[src/rtl/regfile_pkg.sv]
// Shared constants and types for the register-file dump reader.
package regfile_pkg;

  localparam int NUM_REGS = 25;
  localparam int ADDR_W   = 6;
  localparam int DATA_W   = 128;
  localparam int VEC_BIT  = 5;
  localparam int IDX_W    = 5;

  typedef logic [ADDR_W-1:0] reg_addr_t;

  typedef enum logic [1:0] {
    IDLE,
    READ,
    SEND,
    FINISH
  } dump_state_t;

endpackage

[src/rtl/dump_addr_gen.sv]
// Bank/index walker for the dump reader: scalar bank first, then vector bank,
// skipping any bank not enabled in the latched mode.
module dump_addr_gen
  import regfile_pkg::*;
(
  input  logic              clk,
  input  logic              rst,
  input  logic              load,
  input  logic              advance,
  input  logic [1:0]        mode,
  output logic [ADDR_W-1:0] addr,
  output logic              is_last
);

  localparam logic [IDX_W-1:0] IDX_MAX = IDX_W'(NUM_REGS - 1);

  logic             vec_bank;
  logic             vec_en;
  logic [IDX_W-1:0] idx;

  always_ff @(posedge clk) begin
    if (rst) begin
      vec_bank <= 1'b0;
      vec_en   <= 1'b0;
      idx      <= '0;
    end else if (load) begin
      vec_en   <= mode[1];
      vec_bank <= ~mode[0];
      idx      <= '0;
    end else if (advance) begin
      if (idx == IDX_MAX) begin
        // Only reachable on the scalar bank with the vector bank still to go.
        if (!vec_bank && vec_en) begin
          vec_bank <= 1'b1;
          idx      <= '0;
        end
      end else begin
        idx <= idx + 1'b1;
      end
    end
  end

  assign addr    = {vec_bank, idx};
  assign is_last = (idx == IDX_MAX) && (vec_bank || !vec_en);

endmodule

[src/rtl/regfile_dump_reader.sv]
// Walks the register file read port and streams each register over valid/ready.
//   state  | meaning
//   IDLE   | waiting for start; done may pulse here for one cycle
//   READ   | capture rf_data/rf_addr into the output beat
//   SEND   | beat presented, wait for out_ready, then advance or finish
//   FINISH | raise done, drop busy, return to IDLE
module regfile_dump_reader
  import regfile_pkg::*;
(
  input  logic              clk,
  input  logic              rst,
  input  logic              start,
  input  logic [1:0]        mode,
  output logic [ADDR_W-1:0] rf_addr,
  input  logic [DATA_W-1:0] rf_data,
  output logic              out_valid,
  input  logic              out_ready,
  output logic [DATA_W-1:0] out_data,
  output logic [ADDR_W-1:0] out_addr,
  output logic              out_last,
  output logic              busy,
  output logic              done
);

  dump_state_t       state;
  logic              gen_load;
  logic              gen_adv;
  logic              gen_last;
  logic [ADDR_W-1:0] gen_addr;

  assign gen_load = (state == IDLE) && start && (mode != 2'b00);
  assign gen_adv  = (state == SEND) && out_valid && out_ready && !out_last;
  assign rf_addr  = gen_addr;

  dump_addr_gen u_addr_gen (
    .clk     (clk),
    .rst     (rst),
    .load    (gen_load),
    .advance (gen_adv),
    .mode    (mode),
    .addr    (gen_addr),
    .is_last (gen_last)
  );

  always_ff @(posedge clk) begin
    if (rst) begin
      state     <= IDLE;
      out_valid <= 1'b0;
      out_data  <= '0;
      out_addr  <= '0;
      out_last  <= 1'b0;
      busy      <= 1'b0;
      done      <= 1'b0;
    end else begin
      done <= 1'b0;
      case (state)
        IDLE: begin
          if (start) begin
            busy  <= 1'b1;
            state <= (mode != 2'b00) ? READ : FINISH;
          end
        end
        READ: begin
          out_data  <= rf_data;
          out_addr  <= rf_addr;
          out_last  <= gen_last;
          out_valid <= 1'b1;
          state     <= SEND;
        end
        SEND: begin
          if (out_valid && out_ready) begin
            out_valid <= 1'b0;
            out_last  <= 1'b0;
            state     <= out_last ? FINISH : READ;
          end
        end
        FINISH: begin
          done  <= 1'b1;
          busy  <= 1'b0;
          state <= IDLE;
        end
        default: state <= IDLE;
      endcase
    end
  end

endmodule

[config.mk]
export PLATFORM = ihp-sg13g2
export DESIGN_NAME = regfile_dump_reader
export DESIGN_NICKNAME = d
export VERILOG_FILES = /design/src/rtl/regfile_pkg.sv /design/src/rtl/dump_addr_gen.sv /design/src/rtl/regfile_dump_reader.sv
export SDC_FILE = /design/constraint.sdc
export NUM_CORES = 1
export LEC_CHECK = 0
export ABC_AREA = 1
export ABC_CLOCK_PERIOD_IN_PS = 1650
export BUFFER_PORTS_ARGS = -buffer_cell sg13g2_buf_2
export CORE_ASPECT_RATIO = 1.2
export CORE_UTILIZATION = 30
export CTS_CLUSTER_DIAMETER = 40
export DETAILED_ROUTE_END_ITERATION = 6
export SETUP_SLACK_MARGIN = 0.4
export SYNTH_ARGS = -nofsm -noshare
export SYNTH_HDL_FRONTEND = slang
export SYNTH_SLANG_ARGS = --single-unit
[constraint.sdc]
create_clock -name clk -period 1.65 [get_ports clk]
set_input_delay 0.165 -clock clk [delete_from_list [all_inputs] [get_ports clk]]
set_output_delay 0.165 -clock clk [all_outputs]
set_load 0.02 [all_outputs]
**Yosys cells after proc, flatten, opt, wreduce, memory -nomap -nowiden**

Index checks and enable logic that the tools add are counted.
W data, S select, Z words.

- Output and inout port bits: 144
- Flip-flop bits (word level): 147

- Bitwise gates (word level): 1
- Equal/unequal tests: 7
- Reductions and logical operators: 25
- Multiplexer cells: 17
- Add/subtract/negate cells: 1

Operators by type and width:

| kind | number |
|---|---|
| $reduce_bool A2 Y1 | 6 |
| $mux W5 | 2 |
| $logic_and A1 B1 Y1 | 8 |
| $mux W2 | 4 |
| $pmux W2 S4 | 1 |
| $reduce_and A2 Y1 | 4 |
| $mux W1 | 7 |
| $pmux W1 S2 | 3 |
| $add A5 B1 Y5 const B | 1 |
| $eq A5 B5 Y1 const B | 1 |
| $eq A2 B2 Y1 const B | 2 |
| $ne A2 B1 Y1 const B | 2 |
| $logic_not A1 Y1 | 3 |
| $reduce_and A3 Y1 | 1 |
| $eq A2 B1 Y1 const B | 1 |
| $logic_not A2 Y1 | 1 |
| $ne A2 B2 Y1 const B | 1 |
| $reduce_or A2 Y1 | 1 |
| $logic_or A1 B1 Y1 | 1 |
| $not A1 Y1 | 1 |

**Logic depth before layout (Yosys ltp)**

Gate-level depths: netlist (run 1).

- Depth after elaboration: 6
- Mapped depth: 8

**Hierarchy**

Synthesis (run 1) repeated with hierarchy kept, for this count alone.

- Cells, all modules: 674
- Area, all modules: 11817.1 um^2

By module, submodules not included:

| module | instances | cells an instance | area an instance (um^2) |
|---|---|---|---|
| regfile_dump_reader | 1 | 617 | 11062.4 |
| dump_addr_gen | 1 | 57 | 754.8 |

**Worst setup path after synthesis (run 1)**

No wires, ideal clock.

- Kind: register to register
- From: reg out_valid
- To: reg u_addr_gen.idx[2]
- Arrival time: 0.760 ns
- Period minus slack after synthesis: 0.879 ns
- Slack: 0.771 ns
- Cell stages (with the launch flop): 7
- Path buffers: 0
- Cell sequence: dfrbpq_1 -> nand2_2 -> nor3_2 -> nor2b_2 -> nand2_1 -> nand2_1 -> nor2_2

- Longest elaborated chain between the ends: 4

RTL lines:

| item | RTL line | RTL |
|---|---|---|
| from (decl) | regfile_dump_reader.sv:16 | `output logic out_valid,` |
| from (signal assigned) | regfile_dump_reader.sv:48 | `out_valid <= 1'b0;` |
| from (signal assigned) | regfile_dump_reader.sv:67 | `out_valid <= 1'b1;` |
| from (signal assigned) | regfile_dump_reader.sv:72 | `out_valid <= 1'b0;` |
| $logic_and A1 B1 Y1 (3 in series) | regfile_dump_reader.sv:32 | `assign gen_adv = (state == SEND) && out_valid && out_ready && !out_last;` |
| $reduce_and A2 Y1 (no source line) | n/a |  |
| to (signal assigned) | dump_addr_gen.sv:38 | `idx <= idx + 1'b1;` |
| to (decl) | dump_addr_gen.sv:19 | `logic [IDX_W-1:0] idx;` |

No other way between the ends.
A chain may end at the register's enable or synchronous reset.

**Worst setup path after layout (run 1)**

- From: reg state[0]
- To: reg out_data[51]

- Longest elaborated chain between the ends: 1

RTL lines:

| item | RTL line | RTL |
|---|---|---|
| from (decl) | regfile_dump_reader.sv:25 | `dump_state_t state;` |
| from (signal assigned) | regfile_dump_reader.sv:60 | `state <= (mode != 2'b00) ? READ : FINISH;` |
| from (signal assigned) | regfile_dump_reader.sv:74 | `state <= out_last ? FINISH : READ;` |
| $eq A2 B1 Y1 | regfile_dump_reader.sv:56 | `case (state)` |
| to (signal assigned) | regfile_dump_reader.sv:64 | `out_data <= rf_data;` |
| to (decl) | regfile_dump_reader.sv:18 | `output logic [DATA_W-1:0] out_data,` |

No other way between the ends.

==> results of run 1 <==
-- sequential cells by signal, indices dropped and copies added, names as in the netlist --
| signal | count |
|---|---|
| u_addr_gen.vec_en | 1 |
| u_addr_gen.idx | 5 |
| out_valid | 1 |
| out_addr | 6 |
| u_addr_gen.vec_bank | 1 |
| out_data | 128 |
| done | 1 |
| state | 2 |
| busy | 1 |
| out_last | 1 |
-- through the flow --
step | setup slack (ns) | hold WS, ns | cells | util, %
CTS | 0.417 | 0.00679 | 1336 | 50.2
finish | 0.503 | 0.0802 | 1337 | 50.3
floorplan | 0.771 | 0.264 | 825 | -
global placement | 0.422 | 0.302 | 1144 | 40.4
global route | 0.401 | 0.0567 | 1337 | 50.3
detailed placement | 0.370 | 0.295 | 1144 | 40.4
-- power groups by stage --
stage               clock [W]  sequential (W)  combinational [W]
floorplan                   0         0.00643           0.000847
global placement            0         0.00609            0.00203
detailed placement          0         0.00610            0.00206
CTS                   0.00426         0.00606            0.00226
global route          0.00443         0.00612            0.00250
finish                0.00418         0.00606            0.00229
-- path summary, 6_finish.rpt --
kind                                        start                end  cells past startpoint
worst max-delay path                     state[0]       out_data[51]                      8
worst min-delay path                      mode[0]           state[1]                      4
worst max register to register           state[0]       out_data[51]                      8
worst min register to register  u_addr_gen.vec_en  u_addr_gen.vec_en                      2
-- area by class of cell --
cell class,instances,share of cell area (%)
clock buffer,49,7.90
inverter,145,4.22
sequential,147,37.8
timing repair buffer,497,28.1
clock inverter,13,0.371
multi-input combinational,339,16.0
tie,147,5.60
-- layout by cell type (no fill, tap or decap), drive strengths merged --
| cell type | n |
|---|---|
| nor3 | 5 |
| tiehi | 147 |
| a21oi | 147 |
| nand3b | 1 |
| o21ai | 138 |
| nand3 | 5 |
| nand4 | 1 |
| dlygate4sd3 | 131 |
| nor2b | 2 |
| nand2 | 22 |
| inv | 158 |
| nor2 | 17 |
| nand2b | 1 |
| dfrbpq | 147 |
| buf | 415 |
-- worst min-delay path, cell delays in order --
cell	delay [ns]
buf_2	0.07
o21ai_1	0.07
nand3b_1	0.05
a21oi_1	0.05
-- timing repair --
item / 4_1_cts / 5_1_grt
pin swaps: 0 / 0
endpoints found under the setup margin: 7 / 49
resized for setup: 1 / 7
hold buffers: 130 / 1
hold endpoints to repair: 133 / 1
-- per-layer routing --
| metal | vias up | track usage (%) |
|---|---|---|
| Metal5 | - | 0 |
| Metal4 | 0 | 0.114 |
| Metal3 | 127 | 11.1 |
| Metal2 | 2959 | 20.4 |
| Metal1 | 3481 | - |
-- logic make-up (layout without fill, tap and decap cells) --
group,Yosys count,count (layout),share of synthesized area (%)
AO/OA/AOI/OAI,285,285,22.2
AND/OR/NAND/NOR,54,54,3.99
other,1,147,0.0624
buffers and inverters,192,704,11.8
flip-flops,147,147,61.9
==> summary.md, run 1 <==
| Metric | Value |
|---|---|
| Outcome | `finished, violations left` |
| Register-to-register setup slack | `0.50 ns` |
| Total CTS buffers | `49` |
| Max Cap Viol | `0` |
| Slew Viols, Final | `0` |
| Arrival time of the worst setup path | `1.38 ns` |
| Routability cong. | `0.554` |
| Routed vias/inst | `4.91` |
| Most common flop cell mapped by yosys | `dfrbpq_1` |
| Max-fanout violation count | `1` |
| Sw Share | `23.0%` |
| Num rows | `56` |
| Tap Count | `0` |
| Tightest Hold Check Type | `input port to flop` |
| Area Growth Syn to Fin | `63.8%` |
| Placed inst area | `0.0153 sq mm` |
| Antenna Cells | `0` |
| Max Buffers Root-to-Sink | `3` |
| Initial antenna violation count | `0` |
| CTS tree | `built` |
| Metal4 WL post-DR | `961 um` |
| Layout cell share with drive strength beyond 1 | `26.2%` |
| Tmin final | `1.15 ns` |
| Tcrit/Tclk final | `69.5%` |
| Final Cell Area | `0.0190 sq mm` |
| Starting Density | `30.7%` |
| RSZ-0062 raised after global routing | `no` |
| # IOs | `278` |
| Die area | `0.0538 sq mm` |
| WP data required | `1.88 ns` |
| Crit-path cells | `inv_8, nor2_1, buf_4, buf_4, buf_2, buf_1, o21ai_1, a21oi_1` |
| Worst-Skew Late Latency | `0.36 ns` |
| Wl on Metal2 | `17,800 um` |
| Top Metal Used | `Metal4` |
| Combinational fraction of design power | `18.3%` |
| Synth top cells by count | `a21oi_1, dfrbpq_1, inv_1, o21ai_1, buf_2` |
| #FFs+latches synth | `147` |
| Rel. slew slack | `92.1%` |
| Fmax achieved | `0.872 GHz` |
| Failing checks | `fanout limit` |
| Setup Viol. Count Final | `0` |
| Vias in the first global route | `6,757` |
| CP Launch Type | `flop` |
| Number of I/O port buffers | `277` |
| First-pass iteration count of the detailed router | `4` |
| Sequential share of power | `48.3%` |
| Drc violations | `0` |
| Leak | `1330 nW` |
| Die height | `251 um` |
| Core Box Area | `0.0379 sq mm` |
| Synthesized area per cell | `17.1 sq um` |
| Final nets | `1,460` |
| Ranking of synthesized cells by area | `dfrbpq_1, a21oi_1, o21ai_1` |
| Buffers and inverters on the worst path | `5` |
| Synthesized instance count | `679` |
| Sw power | `0.00289 W` |
| VDD IR-drop max | `0.00667 V` |
| Sink Count | `147` |
| Clock Tree Root | `buf_8` |
| Setup TNS Final | `0 ns` |
| GRT overflow | `0` |
| Multi-input gate area | `0.00305 sq mm` |
| First-pass GRT wire length | `46,900 um` |
| Worst-Margin Slew | `0.198 ns` |
| DR WL Metal3 | `12,800 um` |
| Int Pwr | `0.00965 W` |
| Crit-path max FO | `8` |
| Pwr Total | `0.0125 W` |
| Largest stage delay, worst path | `0.22 ns` |
| GRT Overall Usage | `7.69%` |
| 1st-iter DRT viols | `363` |
| Hpwl dp | `22,700 um` |
| Cell family with most CP delay | `buffers and inverters` |
| FF+latch area | `0.00720 sq mm` |
| Largest net degree at the start of global routing | `17` |
| CP Class | `flop to flop` |
| Final Hold Viols | `0` |
| Die Wd | `215 um` |
| Yosys warnings | `1` |
| Critical path capture point type | `flop` |
| CP max stage cell | `dfrbpq_2` |
| Most common cell on crit path | `buf_4` |
| Final Skew | `0.00376 ns` |
| Final ANT Viol Nets | `0` |
| Via count | `6,567` |
| Number of setup buffers added after CTS | `0` |
| Fillcell total | `2,132` |
| H-Tree Depth | `5` |
| CTS clk-pin slew, worst paths | `0.03 ns` |
| Drt total wl | `31,500 um` |
| Mapped cell area | `0.0116 sq mm` |
| Yosys cell types | `22` |
| Seq/Total Area, Yosys | `61.9%` |
| Pwr Density | `658 mW/mm^2` |
| Area fraction of the dominant cell type after synthesis | `61.9%` |
| Average wire per cell in the routed design | `23.6 um` |
| Clock power frac | `33.4%` |
| Yosys top cell by area | `dfrbpq_1` |
(Power assumes the default switching activity.)
==> inputs of run 2 (changes only) <==
--- a/config.mk
+++ b/config.mk
@@ -6,7 +6,7 @@
 export NUM_CORES = 1
 export LEC_CHECK = 0
 export ABC_AREA = 1
-export ABC_CLOCK_PERIOD_IN_PS = 1650
+export ABC_CLOCK_PERIOD_IN_PS = 900
 export BUFFER_PORTS_ARGS = -buffer_cell sg13g2_buf_2
 export CORE_ASPECT_RATIO = 1.2
 export CORE_UTILIZATION = 30
==> constraint.sdc (replaced) <==
create_clock -name clk -period 0.9 [get_ports clk]
set_input_delay 0.09 -clock clk [delete_from_list [all_inputs] [get_ports clk]]
set_output_delay 0.09 -clock clk [all_outputs]
set_load 0.02 [all_outputs]
==> run 2 against run 1 <==
Compared with the run above:
- the run ends with hold timing, fanout limit, setup timing unresolved
- critical path depth up 1
- worst setup slack worse by 0.62 ns
- critical path type unchanged
- worst hold slack worse by 0.10 ns
- final cell count up 16%
- clock power up 87%
- count of clock-buffer cells in the layout up 1
- combinational power rose to 4.4 times the previous value
- largest power group unchanged
==> summary.md, run 2 (synthesized netlist as in run 1, its figures left out) <==
| Metric | Value |
|---|---|
| Outcome | `finished, violations left` |
| Failing checks | `hold timing, fanout limit, setup timing` |
| Metal4 WL post-DR | `3540 um` |
| Initial antenna violation count | `0` |
| Hold WS | `-0.0237 ns` |
| Dpl ws | `-0.261 ns` |
| Layout cell share with drive strength beyond 1 | `40.6%` |
| Die height | `251 um` |
| Setup TNS Final | `-6.30 ns` |
| Global routing Metal4 resource utilization | `1.35%` |
| Most common cell on crit path | `buf_8` |
| Number of I/O port buffers | `277` |
| Final WS setup | `-0.117 ns` |
| CTS tree | `built` |
| Int Pwr | `0.0226 W` |
| Hpwl dp | `23,000 um` |
| H-Tree Depth | `5` |
| Routed vias/inst | `5.20` |
| Sequential share of power | `39.5%` |
| Sink Count | `147` |
| Drc violations | `0` |
| DR WL Metal3 | `15,200 um` |
| Final Skew | `0.00417 ns` |
| Arrival time of the worst setup path | `1.25 ns` |
| CP Launch Type | `flop` |
| Drt total wl | `44,100 um` |
| CTS clk-pin slew, worst paths | `0.03 ns` |
| GRT Metal3 Usage | `12.8%` |
| Area Growth Syn to Fin | `122%` |
| Leak | `1150 nW` |
| Max-fanout violation count | `1` |
| Max Buffers Root-to-Sink | `3` |
| Rel. slew slack | `92.5%` |
| Reg with most FFs | `out_data` |
| Core Box Area | `0.0379 sq mm` |
| Worst-Margin Slew | `0.188 ns` |
| CP Class | `flop to flop` |
| Commonest cells after routing, fill and taps aside | `buf_8, buf_1, inv_1` |
| FF+latch area | `0.00746 sq mm` |
| CP max stage cell | `dfrbpq_2` |
| WP data required | `1.14 ns` |
| Tightest Hold Check Type | `input port to flop` |
| Wl on Metal2 | `25,400 um` |
| Pwr Density | `1140 mW/mm^2` |
| Final Cell Area | `0.0258 sq mm` |
| Tap Count | `0` |
| Tcrit/Tclk final | `113%` |
| First-pass GRT wire length | `60,100 um` |
| Setup Viol. Count Final | `133` |
| Metal2 GRT Util | `27.5%` |
| RSZ-0062 raised after global routing | `yes` |
| Slew Viols, Final | `0` |
| Via count | `8,093` |
| Multi-input gate area | `0.00322 sq mm` |
| R2R depth | `9` |
| Tmin final | `1.02 ns` |
| Buffers and inverters on the worst path | `6` |
| Largest net degree at the start of global routing | `17` |
| Largest register FFs | `128` |
| Placed inst area | `0.0162 sq mm` |
| Final nets | `1,678` |
| GRT overflow | `0` |
| Pwr Total | `0.0295 W` |
| Routability cong. | `0.565` |
| # IOs | `278` |
| Vias in the first global route | `7,803` |
| Total CTS buffers | `49` |
| Sw power | `0.00681 W` |
| VDD IR-drop max | `0.0211 V` |
| Max Cap Viol | `0` |
| Antenna Cells | `0` |
| Final Hold Viols | `2` |
| Combinational fraction of design power | `34.0%` |
| Die area | `0.0538 sq mm` |
| Crit-path cells | `inv_8, nor2_2, buf_8, buf_8, buf_16, buf_16, buf_8, o21ai_1, a21oi_1` |
| Clock power frac | `26.5%` |
| Sw Share | `23.1%` |
| Crit-path max FO | `6` |
| Final ANT Viol Nets | `0` |
| Fmax achieved | `0.983 GHz` |
| First-pass iteration count of the detailed router | `4` |
| Hold_buf cts | `130` |
| Num rows | `56` |
| Top flop regs | `out_data: 128 flops, out_addr: 6 flops, u_addr_gen.idx: 5 flops` |
| Largest stage delay, worst path | `0.21 ns` |
| Fillcell total | `1,513` |
| GRT Max-Usage Layer | `Metal2` |
| Critical path capture point type | `flop` |
| Commonest non-fill, non-tap cell in the layout | `buf_8` |
| 1st-iter DRT viols | `587` |
| Clock Tree Root | `buf_8` |
| Average wire per cell in the routed design | `28.4 um` |
| GRT Overall Usage | `10.0%` |
| Starting Density | `30.7%` |
| Die Wd | `215 um` |
| Cell family with most CP delay | `buffers and inverters` |
| Worst Hold Path Cells | `3` |
| Worst-Skew Late Latency | `0.37 ns` |
| Critical path depth in cells | `9` |
## run 2: metal layers
layer / vias up / part of all wire, %
Metal4: 0 / 8.0
Metal3: 358 / 34
Metal1: 3923 / -
Metal5: - / 0
Metal2: 3812 / 58
## run 2: final timing paths
path	start	to	slack [ns]
setup reg to reg	state[0]	out_data[10]	-0.12
hold reg to reg	u_addr_gen.vec_en	u_addr_gen.vec_en	0.30
setup / recovery	state[0]	out_data[10]	-0.12
hold / removal	rst	u_addr_gen.idx[4]	-0.02
## run 2: tightest hold or removal path, delay by kind of cell
kind | cells | cell delay (ns)
buffers and inverters | 1 | 0.08
AND/OR/NAND/NOR | 2 | 0.14
## run 2: per-stage QoR
stage                     instances  utilization [%]
final                          1556             68.2
after global routing           1556             68.2
after CTS                      1481             64.5
after detailed placement       1163             42.7
after global placement         1158             42.6
after floorplan                 825                -
## run 2: power by group through the flow
stage                     clock network (W)  registers, W  logic [W]
after floorplan                           0        0.0118    0.00170
after global placement                    0        0.0111    0.00439
after detailed placement                  0        0.0112    0.00448
after CTS                           0.00785        0.0116    0.00847
after global routing                0.00825        0.0117     0.0105
final                               0.00781        0.0116     0.0100
## run 2: layout make-up
| type | instances | share of cell area [%] |
|---|---|---|
| repair buffers | 715 | 45.3 |
| tie cells | 147 | 4.13 |
| clock inverters | 13 | 0.274 |
| inverters | 145 | 3.12 |
| clock buffers | 50 | 5.85 |
| multi-input cells | 339 | 12.4 |
| flip-flops and latches | 147 | 28.9 |
## run 2: repair_timing
action / 4_1_cts / 5_1_grt
setup buffers: 125 / 75
hold endpoints to repair: 133 / 2
setup endpoints to repair: 291 / 291
gates resized for setup: 404 / 72
pin swaps: 12 / 26
